**config.mk**
```make
export PLATFORM = ihp-sg13g2
export DESIGN_NAME = cpu_reset_sequencer
export DESIGN_NICKNAME = d
export VERILOG_FILES = /design/src/rtl/cpu_reset_sequencer.sv
export SDC_FILE = /design/constraint.sdc
export NUM_CORES = 1
export LEC_CHECK = 0
export ABC_AREA = 1
export BUFFER_PORTS_ARGS = -buffer_cell sg13g2_buf_4
export CELL_PAD_IN_SITES_DETAIL_PLACEMENT = 0
export CELL_PAD_IN_SITES_GLOBAL_PLACEMENT = 2
export CORE_MARGIN = 20
export CORE_UTILIZATION = 30
export CTS_CLUSTER_DIAMETER = 30
export CTS_CLUSTER_SIZE = 6
export DETAILED_ROUTE_END_ITERATION = 8
export GPL_ROUTABILITY_DRIVEN = 0
export PLACE_DENSITY = 0.72
export REMOVE_ABC_BUFFERS = 1
export SYNTH_ARGS = -nofsm -noshare
export SYNTH_HDL_FRONTEND = slang
export SYNTH_SLANG_ARGS = --single-unit
export TNS_END_PERCENT = 30
```
**constraint.sdc**
```tcl
create_clock -name clock_core_sig -period 2.15 [get_ports clock_core_sig]
set_clock_uncertainty 0.15 [all_clocks]
set_input_delay 0.1075 -clock clock_core_sig [delete_from_list [all_inputs] [get_ports clock_core_sig]]
set_output_delay 0.1075 -clock clock_core_sig [all_outputs]
set_load 0.02 [all_outputs]
```
**src/rtl/cpu_reset_sequencer.sv**
```systemverilog
// cpu_reset_sequencer
// Turns the SWI peripheral's level cpureset request (foreign clock domain) into a
// clean Nios II resetrequest/resettaken handshake in the core clock domain.
// Each phase that waits on the CPU is bounded by a timeout, the request is held for
// a minimum time, and a quiet gap follows every release. Status outputs expose
// progress, timeouts and a running count of completed sequences.
module cpu_reset_sequencer #(
    parameter int SYNC_STAGES   = 2,
    parameter int TAKEN_TIMEOUT = 1024,
    parameter int HOLD_CYCLES   = 16,
    parameter int MIN_GAP       = 8
) (
    input  logic       clock_core_sig,
    input  logic       qsys_reset_n_sig,
    input  logic       swi_cpureset,
    input  logic       cpu_resettaken,
    output logic       cpu_resetrequest,
    output logic       busy,
    output logic       timeout_flag,
    output logic [7:0] reset_count
);

    localparam int TW = $clog2(TAKEN_TIMEOUT + 1);
    localparam int HW = $clog2(HOLD_CYCLES + 1);
    localparam int GW = $clog2(MIN_GAP + 1);

    localparam logic [TW-1:0] TMO_LAST = TW'(TAKEN_TIMEOUT - 1);
    localparam logic [HW-1:0] HOLD_MAX = HW'(HOLD_CYCLES);
    localparam logic [GW-1:0] GAP_LAST = GW'(MIN_GAP - 1);

    typedef enum logic [2:0] {
        IDLE    = 3'd0,
        REQ     = 3'd1,
        HOLD    = 3'd2,
        RELEASE = 3'd3,
        GAP     = 3'd4
    } state_t;

    logic [SYNC_STAGES-1:0] sync_reg;
    logic                   req_s;
    logic                   req_s_d_reg;
    logic                   rise_reg;

    state_t                 state_reg;
    logic                   request_reg;
    logic                   busy_reg;
    logic                   flag_reg;
    logic [7:0]             count_reg;
    logic [TW-1:0]          tmo_cnt_reg;
    logic [HW-1:0]          hold_cnt_reg;
    logic [GW-1:0]          gap_cnt_reg;

    assign req_s = sync_reg[SYNC_STAGES-1];

    // Metastability synchroniser for the foreign-domain request level.
    always_ff @(posedge clock_core_sig or negedge qsys_reset_n_sig) begin
        if (!qsys_reset_n_sig) begin
            sync_reg <= '0;
        end else begin
            sync_reg <= {sync_reg[SYNC_STAGES-2:0], swi_cpureset};
        end
    end

    // Rising-edge detect on the synchronised level; the pulse is registered so
    // the FSM only ever sees a one-cycle, glitch-free trigger.
    always_ff @(posedge clock_core_sig or negedge qsys_reset_n_sig) begin
        if (!qsys_reset_n_sig) begin
            req_s_d_reg <= 1'b0;
            rise_reg    <= 1'b0;
        end else begin
            req_s_d_reg <= req_s;
            rise_reg    <= req_s & ~req_s_d_reg;
        end
    end

    // Handshake sequencer with registered outputs and bounded waits on the CPU.
    always_ff @(posedge clock_core_sig or negedge qsys_reset_n_sig) begin
        if (!qsys_reset_n_sig) begin
            state_reg    <= IDLE;
            request_reg  <= 1'b0;
            busy_reg     <= 1'b0;
            flag_reg     <= 1'b0;
            count_reg    <= 8'd0;
            tmo_cnt_reg  <= '0;
            hold_cnt_reg <= '0;
            gap_cnt_reg  <= '0;
        end else begin
            case (state_reg)
                IDLE: begin
                    // Only a fresh edge starts a sequence; edges seen while busy
                    // were consumed by their one-cycle pulse and are gone.
                    if (rise_reg) begin
                        state_reg   <= REQ;
                        request_reg <= 1'b1;
                        busy_reg    <= 1'b1;
                        flag_reg    <= 1'b0;
                        tmo_cnt_reg <= '0;
                    end
                end
                REQ: begin
                    // Taken is checked first so it wins over a same-cycle timeout.
                    if (cpu_resettaken) begin
                        state_reg    <= HOLD;
                        hold_cnt_reg <= '0;
                    end else if (tmo_cnt_reg == TMO_LAST) begin
                        state_reg    <= HOLD;
                        hold_cnt_reg <= '0;
                        flag_reg     <= 1'b1;
                    end else begin
                        tmo_cnt_reg <= tmo_cnt_reg + TW'(1);
                    end
                end
                HOLD: begin
                    if (hold_cnt_reg < HOLD_MAX) begin
                        hold_cnt_reg <= hold_cnt_reg + HW'(1);
                    end
                    // A request level still asserted keeps the CPU in reset.
                    if ((hold_cnt_reg >= HOLD_MAX) && !req_s) begin
                        state_reg   <= RELEASE;
                        request_reg <= 1'b0;
                        count_reg   <= count_reg + 8'd1;
                        tmo_cnt_reg <= '0;
                    end
                end
                RELEASE: begin
                    if (!cpu_resettaken) begin
                        state_reg   <= GAP;
                        gap_cnt_reg <= '0;
                    end else if (tmo_cnt_reg == TMO_LAST) begin
                        state_reg   <= GAP;
                        gap_cnt_reg <= '0;
                        flag_reg    <= 1'b1;
                    end else begin
                        tmo_cnt_reg <= tmo_cnt_reg + TW'(1);
                    end
                end
                GAP: begin
                    if (gap_cnt_reg == GAP_LAST) begin
                        state_reg <= IDLE;
                        busy_reg  <= 1'b0;
                    end else begin
                        gap_cnt_reg <= gap_cnt_reg + GW'(1);
                    end
                end
                default: begin
                    state_reg   <= IDLE;
                    request_reg <= 1'b0;
                    busy_reg    <= 1'b0;
                end
            endcase
        end
    end

    assign cpu_resetrequest = request_reg;
    assign busy             = busy_reg;
    assign timeout_flag     = flag_reg;
    assign reset_count      = count_reg;

endmodule

```
==> metrics.md, run 1 <==
| Metric | Value |
|---|---|
| Status | `complete, no violations` |
| Resize count post-CTS | `0` |
| Core area | `10800 µm²` |
| Worst-Skew Late Latency | `0.23 ns` |
| Post-route cell area | `3820 µm²` |
| CP delay by family, top | `simple AND/OR/NAND/NOR gates` |
| Critical path class | `reg -> reg` |
| Top cells by area, synth | `dfrbpq_1 (55%), nand2_1 (9.6%), inv_1 (5.8%), o21ai_1 (4.5%), nand3_1 (4.3%)` |
| Synthesized instance count | `222` |
| Slowest cell on crit path | `nand4_1` |
| Area delta synth->final | `12.6%` |
| Relative slew slack | `86.3%` |
| Worst hold path class | `reg -> reg` |
| Avg WL per Cell | `20.1 µm` |
| CTS buffer count | `9` |
| Fin Setup TNS | `0 ns` |
| # H-tree levels | `3` |
| CP Cell Sequence | `nand2_2, nor3_2, nand4_1, nor3_2, nand2_2, nor2_2, nand2_1, nand2_2, buf_1, nand2_1, o21ai_1` |
| Starting density of the core | `31.4%` |
| Layout cell share with drive strength beyond 1 | `14.3%` |
| CTS clk-pin slew, worst paths | `0.04 ns` |
| CP max FO | `8` |
| Maximum vdd ir drop | `6.62 mV` |
| Synth Warn # | `1` |
| Final #Nets | `262` |
| Final wirelength | `5170 µm` |
| First-pass GRT wire length | `8680 µm` |
| Die span in y | `146 µm` |
| DP Area | `3650 µm²` |
| Critical Path AT | `1.68 ns` |
| Via/cell ratio | `5.53` |
| Final design utilization | `35.3%` |
| Site Rows | `27` |
| RSZ-0062 raised after global routing | `no` |
| Global route overflow | `0` |
| CP required | `2.09 ns` |
| Die Area | `21400 µm²` |
| Filler cell count | `713` |
| Clk buf depth | `2` |
| Area leader, netlist | `dfrbpq_1` |
| Fin crit share | `80.6%` |
| Die width | `146 µm` |
| Max Clock Freq | `577 MHz` |
| CP Buf/Inv Count | `1` |
| Wl on Metal2 | `2720 µm` |
| Metal4 wire length | `15 µm` |
| Vias in the first global route | `1530` |
| Min Tclk post-route | `1.73 ns` |
| Max-fanout violation count | `0` |
| # diodes | `0` |
| LEAKAGE | `451 nW` |
| Worst hold slack | `0.0470 ns` |
| Residual DRC | `0` |
| Syn avg cell area | `15.3 µm²` |
| MaxCap Viol Count | `0` |
| Top cell by count, worst path | `nand2_2` |
| Sequential share of the synthesized area | `54.8%` |
| Vias post-DR | `1428` |
| Synth top area share | `54.8%` |
| #FFs+latches synth | `38` |
| CTS Sinks | `38` |
| WL Metal3 | `2440 µm` |
| Slowest cell delay on critical path | `0.24 ns` |
| Initial antenna violation count | `0` |
| Max reg flops | `11` |
| CTS tree | `built` |
| Largest net degree at the start of global routing | `9` |
| Startpoint Class | `flop` |
| Synthesized area | `3390 µm²` |
| Global Route Usage Sum | `3.64%` |
| Hold Buf Count CTS | `2` |
| Pwr dens | `471 nW/µm²` |
| Worst Setup End Kind | `flop` |
| HPWL Detailed | `3880 µm` |
| Worst slew pin tran | `0.344 ns` |
| ANT nets after route | `0` |
| Initial DRT Pass Iterations | `4` |
| Highest metal used | `Metal4` |
| Final Max Slew Viols | `0` |
| Starting DRT DRC Count | `54` |
| # setup viols final | `0` |
| N_taps | `0` |
| I/O Pins | `15` |
| Post-CTS setup buffer count | `0` |
| Final Hold Viols | `0` |
| Root Buffer | `buf_4` |
| Port bufs | `14` |
| Distinct cell type count after synthesis | `22` |
## cells by family (layout without fill, tap and decap cells)
family                 Yosys count  after routing  share of synthesized area [%]
buffers and inverters           39             75                           6.84
AO/OA/AOI/OAI                   31             31                           8.44
flip-flops                      38             38                           54.8
AND/OR/NAND/NOR                107            107                           26.9
XOR/XNOR                         7              7                           2.99
## per-layer routing
metal	up-vias	global-route usage [%]
Metal1	805	-
Metal2	617	8.25
Metal3	6	6.49
Metal4	0	0
Metal5	-	0
## report_power, final
| group | total [mW] | switching (mW) | internal, mW |
|---|---|---|---|
| clock | 0.318 | 0.162 | 0.156 |
| sequential | 1.11 | 0.0447 | 1.07 |
| combinational | 0.372 | 0.245 | 0.126 |
## metrics by stage
stage	power, mW	setup WS, ns	std cells
2_1_floorplan	1.37	0.741	220
3_3_place_gp	1.50	0.432	245
3_5_place_dp	1.50	0.421	245
4_1_cts	1.82	0.401	258
5_1_grt	1.90	0.244	258
6_report	1.80	0.418	258
## placed cells by master, fill, tap and decap left out, drive strengths merged
cell         count
a21o             1
a21oi           12
a22oi            1
buf             34
dfrbpq          38
dlygate4sd3      2
inv             39
nand2           51
nand2b           7
nand3           16
nand4            2
nor2            17
nor2b            5
nor3             8
o21ai           17
or2              1
xnor2            4
xor2             3
## cell usage after synthesis, drive strengths merged
cell type  number
a21o            1
a21oi          12
a22oi           1
buf             2
dfrbpq         38
inv            37
nand2          51
nand2b          7
nand3          16
nand4           2
nor2           17
nor2b           5
nor3            8
o21ai          17
or2             1
xnor2           4
xor2            3
## path summary, 6_finish.rpt
check	startpoint	to	slack [ns]	cells after the start
worst min register to register	sync_reg[0]	sync_reg[1]	0.05	0
min in group asynchronous	qsys_reset_n_sig	state_reg[1]	0.31	2
worst max-delay path	tmo_cnt_reg[1]	tmo_cnt_reg[3]	0.42	11
max in group asynchronous	qsys_reset_n_sig	hold_cnt_reg[1]	1.01	4
worst min-delay path	sync_reg[0]	sync_reg[1]	0.05	0
worst max register to register	tmo_cnt_reg[1]	tmo_cnt_reg[3]	0.42	11
## final cells by class
type	instances	area [µm²]	share of cell area [%]
timing repair buffer	27	316	8.26
inverter	37	203	5.32
clock inverter	2	10.9	0.285
multi-input combinational	145	1300	34.0
clock buffer	9	131	3.42
sequential	38	1860	48.7
Power figures use the tool's default switching activity.
==> run 2, diff against run 1 <==
--- a/config.mk
+++ b/config.mk
@@ -5,7 +5,7 @@
 export SDC_FILE = /design/constraint.sdc
 export NUM_CORES = 1
 export LEC_CHECK = 0
-export ABC_AREA = 1
+export ABC_AREA = 0
 export BUFFER_PORTS_ARGS = -buffer_cell sg13g2_buf_4
 export CELL_PAD_IN_SITES_DETAIL_PLACEMENT = 0
 export CELL_PAD_IN_SITES_GLOBAL_PLACEMENT = 2
==> constraint.sdc (replaced) <==
create_clock -name clock_core_sig -period 1.5 [get_ports clock_core_sig]
set_clock_uncertainty 0.15 [all_clocks]
set_input_delay 0.075 -clock clock_core_sig [delete_from_list [all_inputs] [get_ports clock_core_sig]]
set_output_delay 0.075 -clock clock_core_sig [all_outputs]
set_load 0.02 [all_outputs]
==> run 2 against run 1 <==
Against the previous run: sequential share of layout area down 0.73 points; non-clock buffer count up 14; utilization up 0.70 points; fmax up 22%; register-to-register slack worse by 0.34 ns; worst hold slack better by 0.0044 ns; die area down 0.27%; synthesized cell count down 13%; critical path depth down 5; clock power up 41%; flip-flop and latch count unchanged; sequential power up 58%; largest cell class unchanged; largest power group unchanged.
==> metrics.md, run 2 <==
| Metric | Value |
|---|---|
| Status | `complete, no violations` |
| Metal4 wire length | `28 µm` |
| Worst hold path class | `reg -> reg` |
| Pwr dens | `741 nW/µm²` |
| CP delay by family, top | `simple AND/OR/NAND/NOR gates` |
| Hold EP | `sync_reg[1]` |
| Commonest non-fill, non-tap cell in the layout | `dfrbpq_1` |
| CTS tree | `built` |
| # setup viols final | `0` |
| Wl on Metal2 | `2970 µm` |
| WL Metal3 | `2520 µm` |
| Synthesized instance count | `193` |
| Vias in the first global route | `1522` |
| Relative slew slack | `90.9%` |
| Sequential share of the synthesized area | `55.0%` |
| Hold path start | `sync_reg[0]` |
| Core area | `10800 µm²` |
| Area leader, netlist | `dfrbpq_1` |
| Startpoint Class | `flop` |
| Final Hold Viols | `0` |
| Slowest cell on crit path | `or4_1` |
| Final wirelength | `5520 µm` |
| I/O Pins | `15` |
| CP max FO | `5` |
| Port bufs | `14` |
| Distinct cell type count after synthesis | `28` |
| Worst Setup End Kind | `flop` |
| Root Buffer | `buf_4` |
| CTS buffer count | `9` |
| Global route overflow | `0` |
| Min Tclk post-route | `1.42 ns` |
| Max Clock Freq | `705 MHz` |
| Syn avg cell area | `17.5 µm²` |
| DP Area | `3660 µm²` |
| Fin crit share | `94.5%` |
| Hold Path Stages | `0` |
| Starting density of the core | `31.4%` |
| Top-count cell post-synth | `dfrbpq_1` |
| CTS Sinks | `38` |
| Die width | `146 µm` |
| ANT nets after route | `0` |
| Starting DRT DRC Count | `58` |
| Worst hold slack | `0.0514 ns` |
| MaxCap Viol Count | `0` |
| Top cell by count, worst path | `o21ai_1` |
| Residual DRC | `0` |
| Vias post-DR | `1465` |
| CP required | `1.44 ns` |
| Synthesized area | `3380 µm²` |
| Top cells by area, synth | `dfrbpq_1 (55%), o21ai_1 (6.4%), nand2_1 (4.3%), nor2_1 (3.9%), a21o_1 (3.0%)` |
| #FFs+latches synth | `38` |
| Final #Nets | `245` |
| Total power | `2.88 mW` |
| Global Route Usage Sum | `3.75%` |
| CTS clk-pin slew, worst paths | `0.04 ns` |
| Post-route cell area | `3880 µm²` |
| Fin Setup TNS | `0 ns` |
| Maximum vdd ir drop | `3.62 mV` |
| Reg2reg end | `tmo_cnt_reg[7]` |
| Top FF cell, synth | `dfrbpq_1` |
| Initial DRT Pass Iterations | `4` |
| Critical Path AT | `1.36 ns` |
| Max-fanout violation count | `0` |
| Clk buf depth | `2` |
| Slowest cell delay on critical path | `0.27 ns` |
| Worst slew pin tran | `0.229 ns` |
| Synth top area share | `55.0%` |
| R2r setup slk | `0.08 ns` |
| # H-tree levels | `3` |
| Via/cell ratio | `6.08` |
| Worst r2r src | `tmo_cnt_reg[0]` |
| Filler cell count | `723` |
| Initial antenna violation count | `0` |
| LEAKAGE | `442 nW` |
| Die Area | `21400 µm²` |
| Max reg flops | `11` |
| Avg WL per Cell | `22.9 µm` |
| Site Rows | `27` |
| N_taps | `0` |
| Area delta synth->final | `14.8%` |
| Reg2reg path depth | `6` |
| Critical path class | `reg -> reg` |
| Largest net degree at the start of global routing | `9` |
| CP Buf/Inv Count | `1` |
| Worst-Skew Late Latency | `0.22 ns` |
| Post-synth top cells | `dfrbpq_1 (38), o21ai_1 (24), nand2_1 (20), nor2_1 (18), inv_1 (12)` |
| HPWL Detailed | `4160 µm` |
| First-pass GRT wire length | `9000 µm` |
| Die span in y | `146 µm` |
| Synth Warn # | `1` |
| Final Max Slew Viols | `0` |
| CP Cell Sequence | `nand4_1, or4_1, a22oi_1, buf_1, o21ai_1, o21ai_1` |
| Layout cell share with drive strength beyond 1 | `13.7%` |
| Most frequent cells in the layout | `dfrbpq_1 (38), o21ai_1 (24), buf_4 (23), buf_1 (21), nand2_1 (20)` |
| # diodes | `0` |
## run 2: cell count changes after synthesis, moves of 6 or more
cell / change
o21ai_1: +7
inv_1: -24
a21o_1: +7
nand3_1: -7
nand2_2: -6
nand2_1: -25
## run 2: power by group
group / total [mW] / internal, mW / switching (mW)
clock network: 0.449 / 0.224 / 0.225
logic: 0.678 / 0.289 / 0.388
registers: 1.75 / 1.63 / 0.119
## run 2: metrics by stage
step / std cells / worst slack [ns] / utilization, %
after floorplan: 189 / -0.00272 / -
after global routing: 241 / -0.0174 / 36.0
final: 241 / 0.0820 / 36.0
after CTS: 239 / 0.0272 / 35.8
after detailed placement: 225 / 0.0476 / 34.0
after global placement: 225 / 0.0875 / 34.0
## run 2: cell families (layout without fill, tap and decap cells)
group,after synthesis,in the layout,synth area share [%]
DFF,38,38,55.0
muxes,2,2,1.18
AOI/OAI and AO/OA,46,46,13.5
xor gates and xnor gates,10,10,4.29
and+or+nand+nor,80,80,21.2
buffers and inverters,17,65,4.77
## run 2: layer usage
| layer | global-route usage, % | vias up | part of all wire [%] |
|---|---|---|---|
| Metal1 | - | 795 | - |
| Metal2 | 9.14 | 662 | 54 |
| Metal3 | 6.22 | 8 | 46 |
| Metal4 | 0 | 0 | 0.51 |
| Metal5 | 0 | - | 0 |
## run 2: what timing repair did
item / 4_1_cts / 5_1_grt
setup buffers: 0 / 2
endpoints found under the hold margin: 6 / 0
resized for setup: 0 / 2
endpoints found under the setup margin: 0 / 9
hold buffers: 3 / 0
## run 2: worst max path at each step
stage / depth (start not counted) / endpoint / slack [ns] / startpoint
floorplan: 5 / tmo_cnt_reg[6] / -0.003 / tmo_cnt_reg[0]
global placement: 6 / tmo_cnt_reg[2] / 0.09 / tmo_cnt_reg[0]
detailed placement: 6 / tmo_cnt_reg[1] / 0.05 / tmo_cnt_reg[0]
CTS: 6 / tmo_cnt_reg[1] / 0.03 / tmo_cnt_reg[0]
global route: 6 / tmo_cnt_reg[1] / -0.02 / tmo_cnt_reg[0]
finish: 6 / tmo_cnt_reg[7] / 0.08 / tmo_cnt_reg[0]
## run 2: layout make-up
| class | instances | area (µm²) | area share (%) |
|---|---|---|---|
| Sequential cell | 38 | 1860 | 48.0 |
| Timing Repair Buffer | 41 | 432 | 11.1 |
| Clock buffer | 9 | 131 | 3.37 |
| Multi-Input combinational cell | 138 | 1370 | 35.3 |
| Clock inverter | 2 | 10.9 | 0.281 |
| Inverter | 13 | 76.2 | 1.96 |
==> run 3, diff against run 2 <==
--- a/config.mk
+++ b/config.mk
@@ -7,9 +7,9 @@
 export LEC_CHECK = 0
 export ABC_AREA = 0
 export BUFFER_PORTS_ARGS = -buffer_cell sg13g2_buf_4
+export CAP_MARGIN = 25
 export CELL_PAD_IN_SITES_DETAIL_PLACEMENT = 0
 export CELL_PAD_IN_SITES_GLOBAL_PLACEMENT = 2
-export CORE_MARGIN = 20
 export CORE_UTILIZATION = 30
 export CTS_CLUSTER_DIAMETER = 30
 export CTS_CLUSTER_SIZE = 6
==> run 3 against run 2 <==
Against the previous run: routed wire length increased by 0.18%; critical path depth unchanged; fmax increased by 3.7%; highest routed layer unchanged; critical endpoint is now tmo_cnt_reg[1].
==> metrics.md, run 3 (same netlist as run 2, synthesis figures left out) <==
| Metric | Value |
|---|---|
| Final Max Slew Viols | `0` |
| Maximum vdd ir drop | `5.27 mV` |
| Initial antenna violation count | `0` |
| CP max FO | `8` |
| Top cell by count, worst path | `o21ai_1` |
| Slowest cell on crit path | `or4_1` |
| Final design utilization | `35.8%` |
| Most frequent cells in the layout | `dfrbpq_1 (38), o21ai_1 (24), buf_4 (24), nand2_1 (20), buf_1 (20)` |
| Starting DRT DRC Count | `78` |
| Max Clock Freq | `732 MHz` |
| Avg WL per Cell | `23.1 µm` |
| Fin Setup TNS | `0 ns` |
| Startpoint Class | `flop` |
| Vias post-DR | `1465` |
| Site Rows | `27` |
| Global route overflow | `0` |
| Critical Path AT | `1.32 ns` |
| Post-place setup slack | `0.135 ns` |
| Final #Nets | `243` |
| LEAKAGE | `451 nW` |
| # setup viols final | `0` |
| Worst slew pin tran | `0.255 ns` |
| Non-filler instance count after layout | `239` |
| Worst hold slack | `0.0456 ns` |
| Starting density of the core | `31.4%` |
| Setup WS post-layout | `0.133 ns` |
| Slowest cell delay on critical path | `0.26 ns` |
| Vias in the first global route | `1597` |
| Core area | `10800 µm²` |
| CTS tree | `built` |
| # diodes | `0` |
| Root Buffer | `buf_4` |
| Via/cell ratio | `6.13` |
| HPWL Detailed | `4070 µm` |
| Min Tclk post-route | `1.37 ns` |
| Final wirelength | `5530 µm` |
| CP Cell Sequence | `nand3_1, or4_1, a22oi_1, buf_4, o21ai_1, o21ai_1` |
| Layout cell share with drive strength beyond 1 | `13.0%` |
| Total power | `2.89 mW` |
| DP Area | `3660 µm²` |
| R2r setup slk | `0.13 ns` |
| Largest net degree at the start of global routing | `9` |
| I/O Pins | `15` |
| Die span in y | `141 µm` |
| MaxCap Viol Count | `0` |
| Worst Setup End Kind | `flop` |
| CTS buffer count | `9` |
| Port bufs | `14` |
| Max reg flops | `11` |
| Initial DRT Pass Iterations | `4` |
| Hold path start | `sync_reg[0]` |
| RSZ-0062 raised after global routing | `no` |
| Post-route cell area | `3860 µm²` |
| Worst r2r src | `tmo_cnt_reg[4]` |
| Area delta synth->final | `14.1%` |
| Residual DRC | `0` |
| Die width | `141 µm` |
| Worst hold path class | `reg -> reg` |
| Clk buf depth | `2` |
| N_taps | `0` |
| CP required | `1.45 ns` |
| Commonest non-fill, non-tap cell in the layout | `dfrbpq_1` |
| Critical path class | `reg -> reg` |
| First-pass GRT wire length | `9390 µm` |
| Worst-Skew Late Latency | `0.23 ns` |
| Reg2reg end | `tmo_cnt_reg[1]` |
| Max-fanout violation count | `0` |
| Relative slew slack | `89.8%` |
| Status | `complete, no violations` |
| CTS Sinks | `38` |
| Final Hold Viols | `0` |
| Hold Path Stages | `0` |
| Pwr dens | `748 nW/µm²` |
| CTS clk-pin slew, worst paths | `0.04 ns` |
| # H-tree levels | `3` |
| Fin crit share | `91.1%` |
| Die Area | `19900 µm²` |
| ANT nets after route | `0` |
| Global Route Usage Sum | `4.23%` |
| Hold EP | `sync_reg[1]` |
| Reg2reg path depth | `6` |
| Placed Cells | `224` |
-- run 3: metal layers --
metal	wire [µm]	vias to the layer above	global-route usage (%)
Metal1	-	793	-
Metal4	34	0	0
Metal5	0	-	0
Metal2	2950	661	10.4
Metal3	2540	11	6.95
-- run 3: final cells by class --
cell class,count,area (µm²)
fillers,690,6920
flip-flops and latches,38,1860
multi-input cells,138,1360
repair buffers,39,421
clock buffers,9,131
inverters,13,76.2
clock inverters,2,10.9
-- run 3: where the power goes --
group	switching [mW]	total [mW]	internal [mW]
clock network	0.229	0.453	0.224
registers	0.125	1.76	1.63
logic	0.382	0.675	0.293
-- run 3: worst max path at each step --
stage	startpoint	endpoint	slack, ns	cells after the start
2_1_floorplan	tmo_cnt_reg[0]	tmo_cnt_reg[6]	-0.003	5
3_3_place_gp	state_reg[1]	reset_count[7]	0.16	5
3_5_place_dp	tmo_cnt_reg[0]	tmo_cnt_reg[1]	0.13	6
4_1_cts	tmo_cnt_reg[0]	tmo_cnt_reg[1]	0.11	6
5_1_grt	tmo_cnt_reg[2]	tmo_cnt_reg[8]	0.02	6
6_report	tmo_cnt_reg[4]	tmo_cnt_reg[1]	0.13	6
-- run 3: critical path: cells and delay by family, from the launching register on --
family,cells,cell delay (ns)
DFF,1,0.22
AOI/OAI and AO/OA,3,0.26
buffers and inverters,1,0.16
and+or+nand+nor,2,0.43
-- run 3: what timing repair did --
item	4_1_cts	5_1_grt
hold buffers	3	0
setup endpoints to repair	0	4
resized for setup	0	1
endpoints found under the hold margin	4	0
setup buffers	0	1
